<file path="src/rtl/wiegand_frame_buf_if.sv">
// Host-side bundle for the Wiegand frame buffer: receiver frame strobe,
// local-bus address/data/strobes, read data and interrupt.
interface wiegand_frame_buf_if;
  logic        frame_valid;
  logic [25:0] frame;
  logic [2:0]  addr;
  logic [7:0]  wdata;
  logic        nOE;
  logic        nWE;
  logic [7:0]  rdata;
  logic        IRQ;

  modport master (
    output frame_valid,
    output frame,
    output addr,
    output wdata,
    output nOE,
    output nWE,
    input  rdata,
    input  IRQ
  );

  modport slave (
    input  frame_valid,
    input  frame,
    input  addr,
    input  wdata,
    input  nOE,
    input  nWE,
    output rdata,
    output IRQ
  );
endinterface

</file>
<file path="src/rtl/wiegand_frame_buf.sv">
// Wiegand-26 frame FIFO with parity check and 8-bit local-bus registers.
// Ports: clk, nCPLDCE (async active-low reset), bus (frame in, regs, IRQ).
module wiegand_frame_buf #(
  parameter int DEPTH = 4
) (
  input logic              clk,
  input logic              nCPLDCE,
  wiegand_frame_buf_if.slave bus
);

  localparam int PW = (DEPTH > 1) ? $clog2(DEPTH) : 1;
  localparam int CW = $clog2(DEPTH + 1);

  logic [25:0]   mem [DEPTH];
  logic [PW-1:0] wr_ptr;
  logic [PW-1:0] rd_ptr;
  logic [CW-1:0] count;
  logic          enable;
  logic          ovf;
  logic          perr;
  logic          irq_q;

  logic oe_s1, oe_s2, oe_d;
  logic we_s1, we_s2, we_d;

  logic oe_end, we_end;
  logic full, empty;
  logic good;
  logic fv_en;
  logic ctrl_wr;
  logic flush;
  logic pop;
  logic push;
  logic ovf_set, perr_set;

  logic [CW-1:0] count_n;
  logic          enable_n;
  logic          ovf_n;
  logic          perr_n;

  logic [25:0] head;
  logic [3:0]  cnt_wide;
  logic [2:0]  cnt_rep;
  logic [7:0]  status;
  logic        ctrl_unused;

  // Strobe ends are rising edges of the synchronized strobes.
  assign oe_end = oe_s2 & ~oe_d;
  assign we_end = we_s2 & ~we_d;

  assign full  = (count == CW'(DEPTH));
  assign empty = (count == '0);

  // Upper half: bit 25 makes 25..13 even; lower half: bit 0 makes 12..0 odd.
  assign good = ~(^bus.frame[25:13]) & (^bus.frame[12:0]);

  assign fv_en   = bus.frame_valid & enable;
  assign ctrl_wr = we_end & (bus.addr == 3'd0);
  assign flush   = ctrl_wr & bus.wdata[0];
  assign pop     = oe_end & (bus.addr == 3'd4) & ~empty;

  // A pop in the same cycle frees the slot, so a full FIFO still accepts.
  assign push     = fv_en & good & (~full | pop) & ~flush;
  assign ovf_set  = fv_en & good & full & ~pop & ~flush;
  assign perr_set = fv_en & ~good & ~flush;

  assign ctrl_unused = ^{bus.wdata[6:4], bus.wdata[1]};

  always_comb begin
    count_n = count;
    if (flush) begin
      count_n = '0;
    end else begin
      unique case ({push, pop})
        2'b10:   count_n = count + CW'(1);
        2'b01:   count_n = count - CW'(1);
        default: count_n = count;
      endcase
    end
  end

  // Set takes priority over a clear arriving in the same cycle.
  always_comb begin
    enable_n = enable;
    ovf_n    = ovf;
    perr_n   = perr;
    if (ctrl_wr) begin
      enable_n = bus.wdata[7];
      if (bus.wdata[2]) ovf_n  = 1'b0;
      if (bus.wdata[3]) perr_n = 1'b0;
    end
    if (ovf_set)  ovf_n  = 1'b1;
    if (perr_set) perr_n = 1'b1;
  end

  always_ff @(posedge clk or negedge nCPLDCE) begin
    if (!nCPLDCE) begin
      oe_s1  <= 1'b1;
      oe_s2  <= 1'b1;
      oe_d   <= 1'b1;
      we_s1  <= 1'b1;
      we_s2  <= 1'b1;
      we_d   <= 1'b1;
      wr_ptr <= '0;
      rd_ptr <= '0;
      count  <= '0;
      enable <= 1'b1;
      ovf    <= 1'b0;
      perr   <= 1'b0;
      irq_q  <= 1'b1;
    end else begin
      oe_s1 <= bus.nOE;
      oe_s2 <= oe_s1;
      oe_d  <= oe_s2;
      we_s1 <= bus.nWE;
      we_s2 <= we_s1;
      we_d  <= we_s2;
      if (flush) begin
        wr_ptr <= '0;
        rd_ptr <= '0;
      end else begin
        if (push) wr_ptr <= wr_ptr + PW'(1);
        if (pop)  rd_ptr <= rd_ptr + PW'(1);
      end
      count  <= count_n;
      enable <= enable_n;
      ovf    <= ovf_n;
      perr   <= perr_n;
      // Built from next-state values so IRQ moves with STATUS.
      irq_q  <= ~(enable_n &
                  ((count_n != '0) | ovf_n | perr_n));
    end
  end

  always_ff @(posedge clk) begin
    if (push) mem[wr_ptr] <= bus.frame;
  end

  assign head = empty ? 26'd0 : mem[rd_ptr];

  assign cnt_wide = 4'(count);
  assign cnt_rep  = (cnt_wide > 4'd7) ? 3'd7 : cnt_wide[2:0];
  assign status   = {enable, cnt_rep, perr, ovf, full, ~empty};

  always_comb begin
    bus.rdata = 8'h00;
    case (bus.addr)
      3'd0:    bus.rdata = status;
      3'd1:    bus.rdata = head[7:0];
      3'd2:    bus.rdata = head[15:8];
      3'd3:    bus.rdata = head[23:16];
      3'd4:    bus.rdata = {6'b0, head[25:24]};
      3'd5:    bus.rdata = head[24:17];
      default: bus.rdata = 8'h00;
    endcase
  end

  assign bus.IRQ = irq_q;

endmodule

</file>
<file path="src/flat_wrapper.sv">
// flat-port wrapper written by rule: the top's interface ports become plain ports
module wiegand_frame_buf_flat 
#(
  parameter int DEPTH = 4
)
  (clk, nCPLDCE, bus_frame_valid, bus_frame, bus_addr, bus_wdata, bus_nOE, bus_nWE, bus_rdata, bus_IRQ);
  wiegand_frame_buf_if bus_i ();
  input logic clk;
  input logic nCPLDCE;
  input wire logic [$bits(bus_i.frame_valid)-1:0] bus_frame_valid;
  input wire logic [$bits(bus_i.frame)-1:0] bus_frame;
  input wire logic [$bits(bus_i.addr)-1:0] bus_addr;
  input wire logic [$bits(bus_i.wdata)-1:0] bus_wdata;
  input wire logic [$bits(bus_i.nOE)-1:0] bus_nOE;
  input wire logic [$bits(bus_i.nWE)-1:0] bus_nWE;
  output wire logic [$bits(bus_i.rdata)-1:0] bus_rdata;
  output wire logic [$bits(bus_i.IRQ)-1:0] bus_IRQ;
  assign bus_i.frame_valid = bus_frame_valid;
  assign bus_i.frame = bus_frame;
  assign bus_i.addr = bus_addr;
  assign bus_i.wdata = bus_wdata;
  assign bus_i.nOE = bus_nOE;
  assign bus_i.nWE = bus_nWE;
  assign bus_rdata = bus_i.rdata;
  assign bus_IRQ = bus_i.IRQ;
  wiegand_frame_buf #(.DEPTH(DEPTH)) u_core (.clk(clk), .nCPLDCE(nCPLDCE), .bus(bus_i));
endmodule
</file>
<file path="config.mk">
export PLATFORM = ihp-sg13g2
export DESIGN_NAME = wiegand_frame_buf_flat
export DESIGN_NICKNAME = d
export VERILOG_FILES = /design/src/rtl/wiegand_frame_buf_if.sv /design/src/rtl/wiegand_frame_buf.sv /design/src/flat_wrapper.sv
export SDC_FILE = /design/constraint.sdc
export NUM_CORES = 1
export LEC_CHECK = 0
export BUFFER_PORTS_ARGS = -buffer_cell sg13g2_buf_2
export CORE_ASPECT_RATIO = 0.7
export CORE_MARGIN = 24
export CORE_UTILIZATION = 64
export DETAILED_ROUTE_END_ITERATION = 8
export GPL_ROUTABILITY_DRIVEN = 1
export PLACE_DENSITY = 0.86
export SYNTH_ARGS = -nofsm -noshare
export SYNTH_HDL_FRONTEND = slang
export SYNTH_SLANG_ARGS = --single-unit
</file>
<file path="constraint.sdc">
create_clock -name clk -period 3.6 [get_ports clk]
set_input_delay 0.54 -clock clk [delete_from_list [all_inputs] [get_ports clk]]
set_output_delay 0.54 -clock clk [all_outputs]
set_load 0.03 [all_outputs]
</file>
Yosys cells after proc, flatten, opt, wreduce, memory -nomap -nowiden
Memory sizes are Yosys's and may differ from the RTL's.
Cells that the tools add are included.
Word-level totals
  bits of input ports: 42
  flip-flop bits (word level): 17
  bits in writable memories: 104
  word-level logic and storage cells: 81
  memories kept: 1
Operators by class
  reduce and logical (&&, ||, !) cells: 7
  bitwise logic cells: 29
  add/subtract/negate cells: 4
  order comparisons: 1
  equality and inequality tests: 8
  multiplexer cells: 18
Memory list
  u_core.mem: words 4, width 26, rd ports 1, clocked after Yosys merged registers in 0, write ports 1, line wiegand_frame_buf.sv:14  | logic [25:0] mem [DEPTH];
Operators with widths (count)
  $pmux W8 S6: 1
  $mux W26: 1
  $reduce_xor A13 Y1: 2
  $and A1 B1 Y1: 17
  $eq A3 B3 Y1 const B: 3
  $mux W1: 9
  $not A1 Y1: 9
  $mux W2: 4
  $eq A3 B2 Y1 const B: 2
  $logic_not A3 Y1: 2
  $mux W3: 2
  $pmux W3 S2: 1
  $add A2 B1 Y2 const B: 2
  $reduce_bool A2 Y1: 2
  $add A3 B1 Y3 const B: 1
  $eq A3 B1 Y1 const B: 1
  $gt A3 B3 Y1 const B: 1
  $or A1 B1 Y1: 3
  $reduce_bool A3 Y1: 1
  $sub A3 B1 Y3 const B: 1
  $eq A2 B1 Y1 const B: 1
  $eq A2 B2 Y1 const B: 1

Depth between registers and ports, before layout
Gate-level depths: netlist of the first run.
  depth after elaboration: 15
  gate-level depth with buffers: 12
  mapped depth without buffers: 8

Worst setup path before layout of the first run
OpenSTA, ideal clock, no wires.
  kind: reg-to-output
  start: register u_core.rd_ptr[0]
  end: output bus_rdata[0]
  setup slack: 1618 ps
  data arrival time: 1442 ps
  cell stages (with the launch flop): 8
  data required time: 3060 ps
  path buffers: 2
  path through: dfrbpq_1 buf_2 buf_1 mux4_1 a21oi_1 a221oi_1 a221oi_1 nor2_1
Between the ends
  cells in the longest elaborated chain, start to end: 3
RTL lines
  start: declaration: line wiegand_frame_buf.sv:16  | logic [PW-1:0] rd_ptr;
  start signal: assignment: line wiegand_frame_buf.sv:123  | if (pop) rd_ptr <= rd_ptr + PW'(1);
  $mem_v2 Z4 W26
  $mux W26: line wiegand_frame_buf.sv:139  | assign head = empty ? 26'd0 : mem[rd_ptr];
  $pmux W8 S6: line wiegand_frame_buf.sv:147  | case (bus.addr)
  end: declaration: line flat_wrapper.sv:16  | output wire logic [$bits(bus_i.rdata)-1:0] bus_rdata;
No other way between the ends.

Worst setup path in the final report of the first run
  start: register u_core.rd_ptr[0]
  end: output bus_rdata[2]
Same word-level chain as after synthesis.

==> impl_metrics.tcl, run 1 <==
set metrics [dict create \
    cpMaxStageDelayCell "buf_1" \
    timing.fmax_ghz 0.366 \
    critical_path_class "reg -> out" \
    yosysTopAreaCell "dfrbpq_1" \
    final_cell_area_um2 13400 \
    coreArea_um2 16600 \
    start_kind "flop" \
    drv_cap 0 \
    finalCriticalPeriod_ns 2.73 \
    vias_per_cell 6.16 \
    syn_inst 435 \
    clk_path_buf_depth 3 \
    yosys.area.top_type_share_pct 53.8 \
    finalCritPeriodShare_pct 75.9 \
    die_h_um 158 \
    final_max_slew_viol_count 0 \
    yosys_warnings 1 \
    crit_chain "buf_1 > mux4_1 > mux2_1 > a22oi_1 > o21ai_1 > a22oi_1 > inv_1 > buf_2" \
    fin_nets 679 \
    layout-drive-gt1-share_pct 17.1 \
    end_kind "output pin" \
    slowest_delay_ns 0.43 \
    violations "max-fanout violations" \
    finalClockSkew_ns 0.00663 \
    holdBufCountCts 0 \
    worst_pin_slew_ns 0.498 \
    dpl-instance-area_um2 11900 \
    layout_commonest_cell "dfrbpq_1" \
    synth_area_per_cell_um2 25.3 \
    synthTopCellsByArea "dfrbpq_1 54%, mux2_1 17%, mux4_1 9.3%" \
    p_total_w 0.00610 \
    cts_tree "done" \
    drv_fanout 1 \
    powerDensity_nw_per_um2 456 \
    gp_congestion 0.492 \
    cts_root_buf "buf_8" \
    drtPass1Iterations 4 \
    slew_headroom_pct 80.1 \
    grt_setup_unrepaired "false" \
    portBuffers 46 \
    grt_max_degree 17 \
    dp_hpwl_um 14800 \
    drc 0 \
    drtAntennaViolNets 0 \
    crit_arrival_ns 2.19 \
    peakVddDrop_mv 4.48 \
    cts_buffers 49 \
    path_max_fanout 8 \
    dieArea_um2 32300 \
    clkTransAtPathRegs_ns 0.02 \
    row_count 28 \
    gr-total-overflow 0 \
    antenna_found_initial 0 \
    syn_to_final_growth_pct 21.5 \
    gr-usage-all-layers_pct 8.68 \
    seq_area_frac_synth_pct 53.8 \
    final_cell_mix "121 x dfrbpq_1, 104 x tiehi, 102 x mux2_1" \
    cp_common_cell "a22oi_1" \
    cts-resized-gates 0 \
    antenna_cells 0 \
    place_ws_ns 0.820 \
    setup_slack_ns 0.866 \
    cts_setup_buffers 0 \
    hp-class "reg -> reg" \
    grt_first_pass_wirelength_um 31200 \
    worstPathRequired_ns 3.06 \
    start_util_pct 66.6 \
    cts.sinks 121 \
    vias 3956 \
    wl_um 20400 \
    synth_area_um2 11000 \
    h-tree-depth 5 \
    clk_latency_ns 0.37 \
    grt_pass1_vias 4286 \
    detail_route.wl_per_cell_um 31.8 \
    fin_setup_tns_ns 0 \
    status "finished with violations" \
    synth.ff_latch_count 121 \
    finalSetupViolCount 0 \
    die_x_um 205 \
    yosys.cell_types.count 34 \
    taps 0 \
    finalHoldViolCount 0 \
    total_leakage_power_nw 320 \
    ios 51 \
    drtIter0Drc 347 \
]
[metrics by stage]
stage	cells	hold WS, ns	util, %
2_1_floorplan	538	0.184	-
6_report	642	0.190	80.9
3_5_place_dp	586	0.184	71.6
3_3_place_gp	586	0.185	71.6
4_1_cts	642	0.191	80.9
5_1_grt	642	0.200	80.9
[path summary, 6_finish.rpt]
kind                                              start                     endpoint  slack [ns]  cells after the start
hold reg to reg                  u_core.we_s1$_DFF_PN1_       u_core.we_s2$_DFF_PN1_        0.19                      0
max in group asynchronous                       nCPLDCE    u_core.count[2]$_DFF_PN0_        2.94                      2
hold / removal                   u_core.we_s1$_DFF_PN1_       u_core.we_s2$_DFF_PN1_        0.19                      0
min in group asynchronous                       nCPLDCE     u_core.bus.IRQ$_DFF_PN1_        0.36                      1
setup reg to reg                 u_core.we_s2$_DFF_PN1_  u_core.mem[3][18]$_DFFE_PP_        1.66                      8
setup / recovery           u_core.rd_ptr[0]$_DFFE_PN0P_                 bus_rdata[2]        0.87                      8
[worst max-delay path: cells and delay by family, from the launching register on]
kind | cells | cell delay (ns)
compound gates | 3 | 0.31
buf+inv | 3 | 0.59
flops | 1 | 0.40
mux | 2 | 0.52
[metal layers]
metal	routed length (um)	up-vias	global-route usage, %
Metal1	-	2001	-
Metal5	0	-	0
Metal2	10700	1827	21.8
Metal3	9030	128	13.9
Metal4	680	0	0.0704
[kinds of logic (layout without fill, tap and decap cells)]
| family | after synthesis | count (layout) | synth area share, % |
|---|---|---|---|
| multiplexers | 138 | 138 | 27.8 |
| AO/OA/AOI/OAI | 35 | 35 | 3.32 |
| AND/OR/NAND/NOR | 66 | 66 | 5.42 |
| buffers and inverters | 45 | 149 | 5.84 |
| flip-flops | 121 | 121 | 53.8 |
| other | 1 | 104 | 0.0658 |
| XOR/XNOR | 29 | 29 | 3.82 |
[layout make-up]
class,count,area [um^2]
Clock inverter,7,38.1
Tie cell,104,755
Timing Repair Buffer,75,630
Fill cell,548,3170
Clock buffer,49,1500
Sequential cell,121,5930
Inverter,18,98.0
Multi-Input combinational cell,268,4440
[where the power goes]
part,internal [W],total (W),switching (W)
logic,0.000802,0.00137,0.000563
clock network,0.00132,0.00184,0.000521
registers,0.00264,0.00290,0.000254
total,0.00476,0.00610,0.00134
[cell usage after synthesis (all sizes together)]
library cell,instances
dfrbpq,121
mux2,111
buf,27
mux4,27
xnor2,22
nor2,19
inv,18
a22oi,11
o21ai,11
nand2,10
a21oi,7
and2,7
nand3,7
nor3,7
xor2,7
a221oi,4
nor2b,4
nand4,3
a21o,2
and3,2
or2,2
or3,2
nand2b,1
nand3b,1
nor4,1
tiehi,1
[state kept, by name, indices dropped and copies added (netlist names)]
register	flops
u_core.mem	104
u_core.count	3
u_core.rd_ptr	2
u_core.wr_ptr	2
u_core.bus.IRQ	1
u_core.enable	1
u_core.oe_d	1
u_core.oe_s1	1
u_core.oe_s2	1
u_core.ovf	1
u_core.perr	1
u_core.we_d	1
u_core.we_s1	1
u_core.we_s2	1
No activity file was read; power rests on OpenSTA's default activity.
==> run 2, diff against run 1 <==
Settings changed: CORE_UTILIZATION 64 to 54, PLACE_DENSITY 0.86 to 0.77.
Clock period 3.6 ns to 2.3 ns, I/O delays scaled along.
==> run 2 against run 1 <==
  * The flow still finishes with violations (max-fanout violations)
  * Total power grew 57%
  * Register-to-register slack lost 1.0 ns
  * Final area grew 1.1%
  * Clock power grew 57%
  * Sequential power grew 55%
  * Die area grew 13%
  * Hold slack lost 0.10 ns
  * Clock-buffer cell count is the same
  * Routed wire length shrank 4.6%
  * Largest cell class unchanged
==> impl_metrics.tcl, run 2 (synthesized netlist as in run 1, its figures left out) <==
set metrics [dict create \
    fin_setup_tns_ns 0 \
    gr-total-overflow 0 \
    cts_root_buf "buf_8" \
    antenna_found_initial 0 \
    cts_tree "done" \
    total_leakage_power_nw 471 \
    drv_cap 0 \
    critical_path_class "reg -> out" \
    drtPass1Iterations 4 \
    syn_to_final_growth_pct 22.9 \
    drtIter0Drc 192 \
    vias_per_cell 5.79 \
    antenna_cells 0 \
    ios 51 \
    portBuffers 46 \
    crit_arrival_ns 1.82 \
    cts.sinks 121 \
    dr_wl_metal4_um 191 \
    worst_pin_slew_ns 0.345 \
    fin_nets 689 \
    clkTransAtPathRegs_ns 0.02 \
    cpMaxStageDelayCell "mux4_1" \
    final_max_slew_viol_count 0 \
    largest_reg_flops 104 \
    layout_commonest_cell "dfrbpq_1" \
    cts_setup_buffers 0 \
    holdBufCountCts 0 \
    gr-usage-all-layers_pct 7.33 \
    finalCriticalPeriod_ns 2.16 \
    gp_congestion 0.489 \
    clk_latency_ns 0.37 \
    vias 3775 \
    grt_first_pass_wirelength_um 30000 \
    dp_hpwl_um 14600 \
    slowest_delay_ns 0.33 \
    grt_max_degree 17 \
    coreArea_um2 19300 \
    row_count 30 \
    drv_fanout 1 \
    grt_setup_unrepaired "false" \
    taps 0 \
    place_ws_ns -0.0246 \
    finalHoldViolCount 0 \
    dieArea_um2 36700 \
    fillCellCount 827 \
    wl_metal3_um 9160 \
    start_kind "flop" \
    detail_route.wl_per_cell_um 29.9 \
    powerDensity_nw_per_um2 706 \
    cp_top_family "multiplexers" \
    setup_slack_ns 0.137 \
    stdcell_count 652 \
    final_cell_mix "121 x dfrbpq_1, 104 x tiehi, 102 x mux2_1" \
    path_max_fanout 7 \
    largest-register "u_core.mem" \
    critPathBufInv 3 \
    layout-drive-gt1-share_pct 19.3 \
    finalCritPeriodShare_pct 94.0 \
    hold_ws_ns 0.0881 \
    start_util_pct 57.0 \
    timing.fmax_ghz 0.462 \
    top_regs "u_core.mem: 104 flops, u_core.count: 3 flops" \
    die_x_um 219 \
    drtAntennaViolNets 0 \
    crit_chain "buf_2 > mux4_1 > mux2_1 > a22oi_1 > o21ai_1 > a22oi_1 > inv_1 > buf_2" \
    violations "max-fanout violations" \
    h-tree-depth 5 \
    end_kind "output pin" \
    finalSetupViolCount 0 \
    peakVddDrop_mv 6.13 \
    finalClockSkew_ns 0.00443 \
    wl_um 19500 \
    placed_cells 596 \
    cts-resized-gates 0 \
    hp-class "in -> reg" \
    cts_buffers 49 \
    slew_headroom_pct 86.2 \
    wl_metal2_um 10100 \
    die_h_um 168 \
    grt_pass1_vias 4161 \
    clk_path_buf_depth 3 \
    status "finished with violations" \
    drc 0 \
    p_total_w 0.00956 \
    worstPathRequired_ns 1.96 \
]
==> run 2: cell types whose count changed in the layout (fill, tap and decap cells not counted) <==
cell,previous run,this run
buf_1,28,22
buf_2,47,58
buf_4,0,3
buf_8,33,35
==> run 2: layout make-up <==
type	count	area, um^2	area share [%]
Clock buffer	49	1500	11.1
Clock inverter	7	38.1	0.281
Inverter	18	98.0	0.723
Multi-Input combinational cell	268	4440	32.8
Sequential cell	121	5930	43.8
Tie cell	104	755	5.57
Timing Repair Buffer	85	777	5.73
==> run 2: routing by layer <==
metal	vias up	global-route usage [%]	part of all wire, %
Metal1	2026	-	-
Metal2	1712	17.2	52
Metal4	0	0	0.98
Metal3	37	12.5	47
Metal5	-	0	0
==> run 2: worst paths after layout <==
check                                             start                            to  slack, ns  cells past startpoint
max                        u_core.rd_ptr[0]$_DFFE_PN0P_                  bus_rdata[2]       0.14                      8
min                                             bus_nWE        u_core.we_s1$_DFF_PN1_       0.09                      2
max reg2reg                     u_core.enable$_DFF_PN1_   u_core.mem[2][24]$_DFFE_PP_       0.64                      6
min reg2reg                      u_core.we_s1$_DFF_PN1_        u_core.we_s2$_DFF_PN1_       0.19                      0
max in group asynchronous                       nCPLDCE  u_core.wr_ptr[1]$_DFFE_PN0P_       1.85                      2
min in group asynchronous                       nCPLDCE      u_core.bus.IRQ$_DFF_PN1_       0.16                      1
==> run 2: through the flow <==
step	instance area, um^2	utilization (%)
after global routing	13500	70.1
after global placement	12000	62.1
after CTS	13500	70.1
after floorplan	11800	-
final	13500	70.1
after detailed placement	12000	62.1
==> run 2: report_power, final <==
part           switching [W]  total, W  internal, W
registers           0.000362   0.00450      0.00413
logic               0.000892   0.00218      0.00128
clock network       0.000815   0.00288      0.00207
total                0.00207   0.00956      0.00749
